File: config.mk
export PLATFORM = asap7
export DESIGN_NAME = enc_bin2gray_arb
export DESIGN_NICKNAME = d
export VERILOG_FILES = /design/src/rtl/enc_bin2gray_arb.sv
export SDC_FILE = /design/constraint.sdc
export NUM_CORES = 1
export LEC_CHECK = 0
export CAP_MARGIN = 10
export CORE_UTILIZATION = 30
export CORNER = BC
export CTS_CLUSTER_SIZE = 10
export DETAILED_ROUTE_END_ITERATION = 8
export DONT_BUFFER_PORTS = 1
export HOLD_SLACK_MARGIN = 15.0
export PLACE_DENSITY = 0.45
export SETUP_SLACK_MARGIN = 30.0
export SLEW_MARGIN = 20
export SYNTH_ARGS = -nofsm -noshare
export SYNTH_HDL_FRONTEND = slang
export SYNTH_SLANG_ARGS = --single-unit
File: constraint.sdc
# times in ps, capacitances in fF
create_clock -name clk -period 320 [get_ports clk]
set_input_delay 48 -clock clk [delete_from_list [all_inputs] [get_ports clk]]
set_output_delay 48 -clock clk [all_outputs]
set_load 0.5 [all_outputs]
File: src/rtl/enc_bin2gray_arb.sv
// enc_bin2gray_arb
//   Shared binary-to-Gray converter. NREQ requesters compete for a single
//   result register through a round-robin arbiter; the winner's operand is
//   converted and registered one cycle after its handshake.
//
// Ports
//   clk        in   1           rising-edge clock
//   rst_n      in   1           asynchronous active-low reset
//   req_valid  in   NREQ        per-requester request valid
//   req_bin    in   NREQ*WIDTH  flattened operands, requester i at [i*WIDTH +: WIDTH]
//   req_ready  out  NREQ        one-hot (or zero) grant/accept
//   out_valid  out  1           result register holds an unconsumed result
//   out_ready  in   1           downstream consume strobe
//   out_gray   out  WIDTH       Gray code of the accepted operand
//   out_bin    out  WIDTH       accepted binary operand
//   out_id     out  IDW         index of the requester that produced the result
//   conv_cnt   out  16          accepted-conversion counter (wraps)
module enc_bin2gray_arb #(
  parameter int WIDTH = 12,
  parameter int NREQ  = 4,
  localparam int IDW  = $clog2(NREQ)
) (
  input  logic                  clk,
  input  logic                  rst_n,
  input  logic [NREQ-1:0]       req_valid,
  input  logic [NREQ*WIDTH-1:0] req_bin,
  output logic [NREQ-1:0]       req_ready,
  output logic                  out_valid,
  input  logic                  out_ready,
  output logic [WIDTH-1:0]      out_gray,
  output logic [WIDTH-1:0]      out_bin,
  output logic [IDW-1:0]        out_id,
  output logic [15:0]           conv_cnt
);

  typedef enum logic {EMPTY = 1'b0, FULL = 1'b1} state_t;

  state_t             r_state;
  state_t             w_state_nxt;
  logic [IDW-1:0]     r_rr_ptr;
  logic [WIDTH-1:0]   r_gray_p1;
  logic [WIDTH-1:0]   r_bin_p1;
  logic [IDW-1:0]     r_id_p1;
  logic [15:0]        r_cnt;

  logic               w_accept_en;
  logic               w_found;
  logic [IDW-1:0]     w_win;
  logic [IDW-1:0]     w_idx;
  logic               w_hs;
  logic [NREQ-1:0]    w_req_ready;
  logic [WIDTH-1:0]   w_bin_p0;
  logic [IDW-1:0]     w_ptr_nxt;

  function automatic logic [WIDTH-1:0] f_bin2gray(input logic [WIDTH-1:0] b);
    return b ^ (b >> 1);
  endfunction

  assign out_valid   = (r_state == FULL);
  assign w_accept_en = !out_valid || out_ready;

  // Round-robin search: first valid requester at or after r_rr_ptr, wrapping.
  always_comb begin
    w_found = 1'b0;
    w_win   = '0;
    w_idx   = '0;
    for (int k = 0; k < NREQ; k++) begin
      w_idx = IDW'((int'(r_rr_ptr) + k) % NREQ);
      if (!w_found && req_valid[w_idx]) begin
        w_found = 1'b1;
        w_win   = w_idx;
      end
    end
  end

  // rst_n gates the grant so nothing is accepted while reset is held.
  assign w_hs = w_found && w_accept_en && rst_n;

  always_comb begin
    w_req_ready = '0;
    if (w_hs) w_req_ready[w_win] = 1'b1;
  end

  assign req_ready = w_req_ready;
  assign w_bin_p0  = req_bin[w_win*WIDTH +: WIDTH];
  assign w_ptr_nxt = (w_win == IDW'(NREQ-1)) ? '0 : w_win + 1'b1;

  always_comb begin
    w_state_nxt = r_state;
    case (r_state)
      EMPTY:   if (w_hs) w_state_nxt = FULL;
      FULL:    if (out_ready && !w_hs) w_state_nxt = EMPTY;
      default: w_state_nxt = EMPTY;
    endcase
  end

  // p0 -> p1: handshake loads the result register
  always_ff @(posedge clk or negedge rst_n) begin
    if (!rst_n) begin
      r_state   <= EMPTY;
      r_rr_ptr  <= '0;
      r_gray_p1 <= '0;
      r_bin_p1  <= '0;
      r_id_p1   <= '0;
      r_cnt     <= '0;
    end else begin
      r_state <= w_state_nxt;
      if (w_hs) begin
        r_rr_ptr  <= w_ptr_nxt;
        r_gray_p1 <= f_bin2gray(w_bin_p0);
        r_bin_p1  <= w_bin_p0;
        r_id_p1   <= w_win;
        r_cnt     <= r_cnt + 16'd1;
      end
    end
  end

  assign out_gray = r_gray_p1;
  assign out_bin  = r_bin_p1;
  assign out_id   = r_id_p1;
  assign conv_cnt = r_cnt;

endmodule

==> run summary, run 1 <==
Status: complete, no violations
Cell taking the most area after synthesis: DFFASRHQNx1
Iteration count of the initial detailed-routing pass: 2
Gr usage total: 6.45%
Post-synthesis instance total: 334
Boundary pin count: 102
Yosys warning count: 1
Ratio of cells with drive above 1 in the final layout: 32.9%
Pwr/cell area: 20200 mW/mm^2
Crit path kind: reg2out
Commonest non-fill, non-tap cell in the layout: INVx1
Setup TNS: 0 ps
Die extent in x: 14.2 um
Xor/xnor share of the synthesized area: 9.69%
Placed cell count: 446
Die area: 202 sq um
Endpoint type of the worst setup path: primary output
Site row count: 44
Layout Cells excl Fill: 459
Pins Over Slew Limit: 0
Ranking of synthesized cells by area: DFFASRHQNx1 37%, XNOR2x2 6.4%, AND2x2 6.2%
Worst min path class: in2reg
Sequential share of the synthesized area: 37.2%
First-pass GRT wire length: 1610 um
WL/cell: 2.32 um
Synth-to-Final Area Change: 10.1%
Adder-cell share of the synthesized area: 0%
Root Buffer: BUFx4
CP Launch Type: flip-flop
Post-Route Utilization: 34.2%
Hold Violations, Final: 0
Via/cell ratio: 6.70
Final period util: 86.4%
Die Y: 14.2 um
Antenna diode count: 0
GPL Wtd Cong: 0.572
DP HPWL: 787 um
Clock sink count: 44
Hold_ws: 20.0 ps
RSZ-0062 raised after global routing: false
Worst Hold Path EP: out_valid$_DFF_PN0_
Synth Cell Area: 44.8 sq um
Max-cap violations: 0
Worst flop-to-flop path startpoint: out_valid$_DFF_PN0_
Via count: 3074
FF-to-FF path depth: 7
Pin count of the biggest net entering global routing: 46
Worst r2r dst: conv_cnt[14]$_DFFE_PN0P_
Largest family of logic cells by synthesized area: compound AO/OA/AOI/OAI gates
Max frequency: 3620 MHz
Maximum vdd drop: 3410 uV
First DRT Iteration DRCs: 71
Simple-gate share of the synthesized area: 19.0%
Worst slew margin: 47.9%
CTS tree: done
Final #Nets: 425
Most frequent cells in the layout: 47 x INVx1, 44 x DFFASRHQNx1, 44 x TIEHIx1, 32 x AND2x2, 24 x OA21x2
GR Overflow Total: 0
Final ANT Viol Nets: 0
Buffers on Ports: 0
Setup Skew: 3.09 ps
Compound-Gate Fraction of Synth Area: 25.6%
P_leak: 24.9 nW
Initial Util: 31.1%
Clock latency on the worst-skew pair: 43 ps
CTS clk-pin slew, worst paths: 20 ps
Hold Startpoint: out_ready
Crit-path max FO: 29
#FFs+latches synth: 44
FF-to-FF setup slack: 50 ps
Worst-Margin Slew: 167 ps
Vias in the first global route: 2875
Residual DRC: 0
Core area: 144 sq um
Final WL: 1060 um
Clock buffer depth: 2
Crit path required time: 272 ps
Setup violators final: 0
Syn_area_per_cell: 0.134 sq um
Top-area cell type share of the netlist area: 37.2%
Num CTS Buffers: 5
Critical Path AT: 228 ps
Yosys cell types: 25
Worst Hold Depth: 3
Final min period: 276 ps
H-tree lvl count: 2
-- worst max path at each step --
stage	startpoint	endpoint	slack, ps	depth (start not counted)
after detailed placement	r_rr_ptr[1]$_DFFE_PN0P_	out_gray[6]$_DFFE_PN0P_	42	8
final	r_rr_ptr[1]$_DFFE_PN0P_	req_ready[0]	44	5
after global placement	r_rr_ptr[1]$_DFFE_PN0P_	out_gray[6]$_DFFE_PN0P_	45	8
after global routing	r_rr_ptr[1]$_DFFE_PN0P_	req_ready[0]	36	5
after CTS	r_rr_ptr[1]$_DFFE_PN0P_	req_ready[0]	39	5
after floorplan	r_rr_ptr[1]$_DFFE_PN0P_	out_gray[2]$_DFFE_PN0P_	62	9
-- Yosys cell counts --
master and number:
AO22x1 15, AO221x1 1, AND2x2 32, AND3x1 4, XNOR2x2 18, NAND3x1 2, NOR2x1 2, XOR2x2 8
OA21x2 23, AOI21x1 5, OR4x2 1, OR2x2 5, INVx1 47, OAI21x1 3, TIEHIx1 1, OA211x2 17
AOI22x1 18, BUFx2 23, NAND2x1 15, DFFASRHQNx1 44, AO21x1 17, XNOR2x1 1, OR5x1 1, OR4x1 13
OR3x1 18
-- layer usage --
| metal | up-vias | wire (um) | GRT usage [%] |
|---|---|---|---|
| M1 | 1164 | - | - |
| M5 | 0 | 36 | 1.69 |
| M4 | 34 | 143 | 3.39 |
| M2 | 1691 | 477 | 16.6 |
| M3 | 185 | 406 | 10.3 |
| M7 | - | 0 | 0 |
| M6 | 0 | 0 | 0 |
-- power breakdown --
part	leakage, nW	switching, mW	internal, mW
clock	0.620	0.0674	0.0596
sequential	5.19	0.0395	0.298
combinational	19.1	0.261	0.269
-- cell families (layout without fill, tap and decap cells) --
family / count (synthesis) / in the layout
other cells: 1 / 44
buf+inv: 70 / 63
xor+xnor: 27 / 27
simple gates: 93 / 93
compound gates: 99 / 100
flops: 44 / 44
-- repair_timing --
| item | in CTS | in global routing |
|---|---|---|
| hold endpoints to repair | 45 | 0 |
| resized for setup | 0 | 1 |
| pin swaps | 1 | 0 |
| cloned | 1 | 0 |
| endpoints found under the setup margin | 3 | 2 |
| hold buffers | 2 | 0 |
| setup buffers | 2 | 0 |
-- area by class of cell --
| class | count | area (sq um) |
|---|---|---|
| well taps | 88 | 2.57 |
| fillers | 701 | 95.0 |
| inverters | 47 | 2.06 |
| repair buffers | 8 | 0.787 |
| flip-flops and latches | 44 | 16.7 |
| multi-input cells | 220 | 24.5 |
| clock buffers | 8 | 0.831 |
| tie cells | 44 | 1.92 |
-- stage by stage --
stage / instance area, sq um / total power, mW / worst slack [ps]
floorplan: 46.7 / 0.819 / 62.1
global placement: 48.1 / 0.865 / 45.2
detailed placement: 48.1 / 0.867 / 42.1
CTS: 49.3 / 1.01 / 38.7
global route: 49.3 / 1.04 / 35.6
finish: 49.3 / 0.995 / 43.6
-- flip-flops by register name, indices dropped and copies added (netlist names) --
| signal | cells |
|---|---|
| out_bin | 11 |
| out_gray | 12 |
| conv_cnt | 16 |
| out_valid | 1 |
| out_id | 2 |
| r_rr_ptr | 2 |
-- critical path: stages (launching register included) --
cell and delay [ps]:
DFFASRHQNx1 52, INVx1 18, AO21x1 18, AO221x2 34, BUFx6f 27, AND3x1 25
Power figures use the tool's default switching activity.
==> run 2, diff against run 1 <==
- PLACE_DENSITY: 0.45 -> unset
- PLACE_DENSITY_LB_ADDON: unset -> 0.25
- RECOVER_POWER: unset -> 25
- SKIP_LAST_GASP: unset -> 1
==> run 2 against run 1 <==
Net effect: clock power about the same; worst setup slack got worse by 6.6 ps; sequential cell count unchanged; die area is the same; critical endpoint is now req_ready[1]; register-to-register slack about the same; total power increased by 0.52%; hold slack got worse by 0.30 ps; first-iteration DRC count rose by 41%; non-clock buffer count rose by 1; cell count decreased by 0.22%; largest cell class unchanged.
==> run summary, run 2 (same netlist as run 1, synthesis figures left out) <==
Worst slew margin: 53.1% (+5.2 points)
Crit path required time: 272 ps (about the same)
Placement Cell Area: 48.1 sq um (+0.12%)
Worst flop-to-flop path startpoint: r_rr_ptr[1]$_DFFE_PN0P_
Filler instances: 687 (-2.0%)
DP HPWL: 773 um (-1.8%)
Die area: 202 sq um (unchanged)
CTS clk-pin slew, worst paths: 19 ps (about the same)
M3 routed WL: 423 um (+4.2%)
Final period util: 88.4% (+2.1 points)
FF-to-FF path depth: 9 (+2)
Cell-by-cell trace of the critical path: OR2x2 > NAND3x1 > BUFx3 > NOR2x1 > AND2x2
Final min period: 283 ps (+6.56 ps)
Crit path kind: reg2out
Critical path launch point: out_valid$_DFF_PN0_
CP bufs+invs: 1 (-1)
Root Buffer: BUFx4
FF-to-FF setup slack: 51 ps (about the same)
P_leak: 25.0 nW (+0.51%)
Endpoint type of the worst setup path: primary output
Setup Skew: 2.96 ps (-0.126 ps)
Pwr/cell area: 20200 mW/mm^2 (+0.37%)
Max frequency: 3530 MHz (-2.3%)
Final #Nets: 425 (unchanged)
Gr usage total: 6.49% (+0.038 points)
Die extent in x: 14.2 um (unchanged)
Largest register FFs: 16 (unchanged)
Final ANT Viol Nets: 0 (unchanged)
First DRT Iteration DRCs: 100 (+41%)
CTS tree: done
Vias in the first global route: 2789 (-3.0%)
Layout Cells excl Fill: 458 (-0.22%)
Hold_ws: 19.7 ps (-0.300 ps)
Critical path's slowest cell: BUFx3
Synth-to-Final Area Change: 10.2%
Num CTS Buffers: 5 (unchanged)
Total power: 1.00 mW (+0.52%)
H-tree lvl count: 2 (unchanged)
Antenna diode count: 0 (unchanged)
M2 wire length: 446 um (-6.5%)
Worst path top cell family by delay: simple AND/OR/NAND/NOR gates
Most frequent cells in the layout: 47 x INVx1, 44 x DFFASRHQNx1, 44 x TIEHIx1, 32 x AND2x2, 23 x OA21x2
GR Overflow Total: 0 (unchanged)
Finished Cell Area: 49.4 sq um (+0.15%)
Site row count: 44 (unchanged)
Worst-Margin Slew: 150 ps (-16.6 ps)
Via/cell ratio: 6.76 (+0.90%)
Worst path max stage delay: 45 ps (-7 ps)
WP depth: 5 (unchanged)
GPL Wtd Cong: 0.560 (-2.0%)
Buffers on Ports: 0 (unchanged)
Clock buffer depth: 2 (unchanged)
Setup TNS: 0 ps (unchanged)
Hold Violations, Final: 0 (unchanged)
Final WS setup: 37.0 ps (-6.56 ps)
Die Y: 14.2 um (unchanged)
Commonest non-fill, non-tap cell in the layout: INVx1
Pins Over Slew Limit: 0 (unchanged)
WL/cell: 2.32 um (+0.12%)
Iteration count of the initial detailed-routing pass: 3 (+1)
Worst r2r dst: out_gray[0]$_DFFE_PN0P_
CP Launch Type: flip-flop
Pre-CTS setup slack: 45.9 ps (+3.81 ps)
Crit-path max FO: 46 (+59%)
Crit path to: req_ready[1]
Initial Util: 31.1% (unchanged)
Status: complete, no violations
Via count: 3095 (+0.68%)
RSZ-0062 raised after global routing: false
Maximum vdd drop: 3760 uV (+10%)
Pin count of the biggest net entering global routing: 47 (+2.2%)
Critical Path AT: 235 ps (+7 ps)
Ratio of cells with drive above 1 in the final layout: 32.7% (-0.18 points)
Residual DRC: 0 (unchanged)
Post-Route Utilization: 34.2% (+0.051 points)
Setup violators final: 0 (unchanged)
First-pass GRT wire length: 1580 um (-1.4%)
M4 WL: 147 um (+2.8%)
Max-cap violations: 0 (unchanged)
Worst min path class: in2reg
Final WL: 1060 um (about the same)
Core area: 144 sq um (unchanged)
Placed cell count: 446 (unchanged)
Clock sink count: 44 (unchanged)
Boundary pin count: 102 (unchanged)
Clock latency on the worst-skew pair: 44 ps (about the same)
## run 2: timing repair
item	in CTS	in global routing
hold buffers	3	0
setup buffers	0	2
endpoints found under the hold margin	45	0
endpoints found under the setup margin	0	2
resized for setup	0	2
## run 2: report_power, final
part | leakage [nW] | total [mW] | switching (mW) | internal, mW
registers | 5.19 | 0.339 | 0.0413 | 0.298
clock network | 0.652 | 0.130 | 0.0675 | 0.0626
logic | 19.2 | 0.531 | 0.258 | 0.273
total | 25.0 | 1.00 | 0.366 | 0.634
## run 2: layout make-up
type                    instances  area, sq um  share of cell area, %
clock buffers                   7        0.816                   1.65
inverters                      47         2.06                   4.16
multi-input cells             219         24.4                   49.4
flip-flops and latches         44         16.7                   33.8
well taps                      88         2.57                   5.19
tie cells                      44         1.92                   3.90
repair buffers                  9        0.977                   1.98
## run 2: routing by layer
metal / vias to the layer above / share of wire, % / global-route usage [%]
M3: 184 / 40 / 10.3
M1: 1161 / - / -
M5: 0 / 4.1 / 1.99
M6: 0 / 0 / 0
M4: 37 / 14 / 4.49
M2: 1713 / 42 / 15.5
M7: - / 0 / 0
## run 2: worst min-delay path by stage
stage,startpoint,endpoint,cells past startpoint
detailed placement,rst_n,conv_cnt[14]$_DFFE_PN0P_,0
finish,out_ready,out_valid$_DFF_PN0_,3
CTS,out_ready,out_valid$_DFF_PN0_,3
floorplan,rst_n,conv_cnt[0]$_DFFE_PN0P_,0
global route,out_ready,out_valid$_DFF_PN0_,3
global placement,rst_n,conv_cnt[15]$_DFFE_PN0P_,0
## run 2: worst min-delay path, stage by stage
cell and delay (ps):
BUFx2 10, INVx1 4, AO22x1 14
==> run 3, diff against run 2 <==
- CELL_PAD_IN_SITES_DETAIL_PLACEMENT: unset -> 0
- CELL_PAD_IN_SITES_GLOBAL_PLACEMENT: unset -> 1
- clock period: 320 -> 290 ps (I/O delays scaled with it)
==> run 3 against run 2 <==
Net effect: register-to-register slack lost 18 ps; wire length grew 2.9%; sequential cell count is the same; global-route usage grew 0.12 points; die area is the same; critical path type unchanged; largest power group unchanged.
==> run summary, run 3 (same netlist as run 1, synthesis figures left out) <==
Total power: 1.13 mW (+13%)
Reg power frac: 32.9% (-1.0 points)
GR Overflow Total: 0 (unchanged)
Worst min path class: in2async
First DRT Iteration DRCs: 67 (-33%)
CP Launch Type: flip-flop
Pwr/cell area: 22200 mW/mm^2 (+9.9%)
WL/cell: 2.31 um (-0.34%)
Crit-path max FO: 8 (-83%)
Filler instances: 740 (+7.7%)
Sw frac: 37.9% (+1.3 points)
Worst-Margin Slew: 154 ps (+4.31 ps)
Initial Util: 31.1% (unchanged)
CTS tree: done
Max-cap violations: 0 (unchanged)
Final #Nets: 439 (+3.3%)
Clock network fraction of total power: 12.0% (-1.0 points)
Boundary pin count: 102 (unchanged)
Gr usage total: 6.61% (+0.12 points)
Core area: 144 sq um (unchanged)
RSZ-0062 raised after global routing: true
Final ANT Viol Nets: 0 (unchanged)
Hold Violations, Final: 0 (unchanged)
Finished Cell Area: 50.6 sq um (+2.5%)
Placed cell count: 449 (+0.67%)
Pin count of the biggest net entering global routing: 46 (-2.1%)
First-pass GRT wire length: 1640 um (+3.7%)
Synth-to-Final Area Change: 12.9%
Crit path kind: reg2out
Most frequent cells in the layout: 47 x INVx1, 44 x DFFASRHQNx1, 44 x TIEHIx1, 32 x AND2x2, 23 x OA21x2
Post-Route Utilization: 35.1% (+0.85 points)
H-tree lvl count: 2 (unchanged)
Layout Cells excl Fill: 473 (+3.3%)
Sw Pwr: 0.427 mW (+17%)
Buffers on Ports: 0 (unchanged)
Clock latency on the worst-skew pair: 45 ps (about the same)
Setup TNS: 0 ps (unchanged)
Setup violators final: 0 (unchanged)
Final WS setup: 32.5 ps (-4.52 ps)
Die extent in x: 14.2 um (unchanged)
Hold_ws: 24.0 ps (+4.33 ps)
Largest register FFs: 16 (unchanged)
Endpoint type of the worst setup path: primary output
Max frequency: 3880 MHz
Residual DRC: 0 (unchanged)
DP HPWL: 800 um (+3.5%)
Commonest non-fill, non-tap cell in the layout: INVx1
Pre-CTS setup slack: 29.2 ps (-16.7 ps)
Crit path required time: 247 ps (-26 ps)
Final period util: 88.8%
Antenna diode count: 0 (unchanged)
Via/cell ratio: 6.81 (+0.71%)
Combinational Power Share: 55.1% (+2.0 points)
Maximum vdd drop: 3020 uV (-20%)
Num CTS Buffers: 5 (unchanged)
Pins Over Slew Limit: 0 (unchanged)
Die area: 202 sq um (unchanged)
P_leak: 26.1 nW (+4.4%)
Root Buffer: BUFx4
Ratio of cells with drive above 1 in the final layout: 35.3% (+2.6 points)
Internal: 0.699 mW (+10%)
Iteration count of the initial detailed-routing pass: 3 (unchanged)
Worst slew margin: 51.7% (-1.3 points)
CTS clk-pin slew, worst paths: 23 ps (+5 ps)
Vias in the first global route: 2898 (+3.9%)
GPL Wtd Cong: 0.533 (-4.9%)
Clock sink count: 44 (unchanged)
Via count: 3219 (+4.0%)
Site row count: 44 (unchanged)
Final WL: 1090 um (+2.9%)
Final min period: 257 ps
Clock buffer depth: 2 (unchanged)
Placement Cell Area: 48.3 sq um (+0.42%)
Status: complete, no violations
Critical Path AT: 214 ps (-21 ps)
Die Y: 14.2 um (unchanged)
Setup Skew: 4.38 ps (+1.42 ps)
==> run 3: per-layer routing <==
metal,vias to the layer above,GRT usage (%),wire length [um]
M7,-,0,0
M6,0,0,0
M5,0,1.69,40
M4,36,3.65,142
M3,198,10.8,427
M2,1793,16.7,482
M1,1192,-,-
==> run 3: final cells by class <==
type	instances	area (sq um)	area share, %
clock buffer	5	0.510	1.01
clock inverter	3	0.277	0.547
inverter	47	2.06	4.06
multi-input combinational	219	24.4	48.2
sequential	44	16.7	32.9
tap	88	2.57	5.07
tie	44	1.92	3.80
timing repair buffer	23	2.19	4.32
==> run 3: worst max-delay path, cell delays in order (launching register included) <==
cell and delay (ps):
DFFASRHQNx1 54, AND2x2 21, AO21x1 19, AO221x1 25, BUFx10 20, NOR2x2 11
AND2x2 17
==> run 3: path summary, 6_finish.rpt <==
kind | start | to | slack (ps) | cells after the start
max | r_rr_ptr[1]$_DFFE_PN0P_ | req_ready[3] | 33 | 6
min | rst_n | conv_cnt[15]$_DFFE_PN0P_ | 24 | 1
max reg2reg | r_rr_ptr[1]$_DFFE_PN0P_ | out_gray[9]$_DFFE_PN0P_ | 33 | 9
min reg2reg | conv_cnt[15]$_DFFE_PN0P_ | conv_cnt[15]$_DFFE_PN0P_ | 42 | 2
max in group asynchronous | rst_n | out_bin[1]$_DFFE_PN0P_ | 231 | 1
min in group clk | req_valid[3] | out_id[1]$_DFFE_PN0P_ | 26 | 2
==> run 3: timing repair <==
| item | CTS | global route |
|---|---|---|
| setup buffers | 7 | 5 |
| hold buffers | 3 | 0 |
| resized for setup | 4 | 1 |
| cloned | 1 | 0 |
| hold endpoints to repair | 45 | 0 |
| setup endpoints to repair | 15 | 14 |
| pin swaps | 1 | 5 |
==> run 3: power groups by stage <==
stage | Clock (mW) | Combinational (mW) | Sequential (mW)
global route | 0.145 | 0.657 | 0.375
floorplan | 0 | 0.528 | 0.376
global placement | 0 | 0.579 | 0.381
CTS | 0.140 | 0.621 | 0.371
finish | 0.136 | 0.620 | 0.370
detailed placement | 0 | 0.581 | 0.382
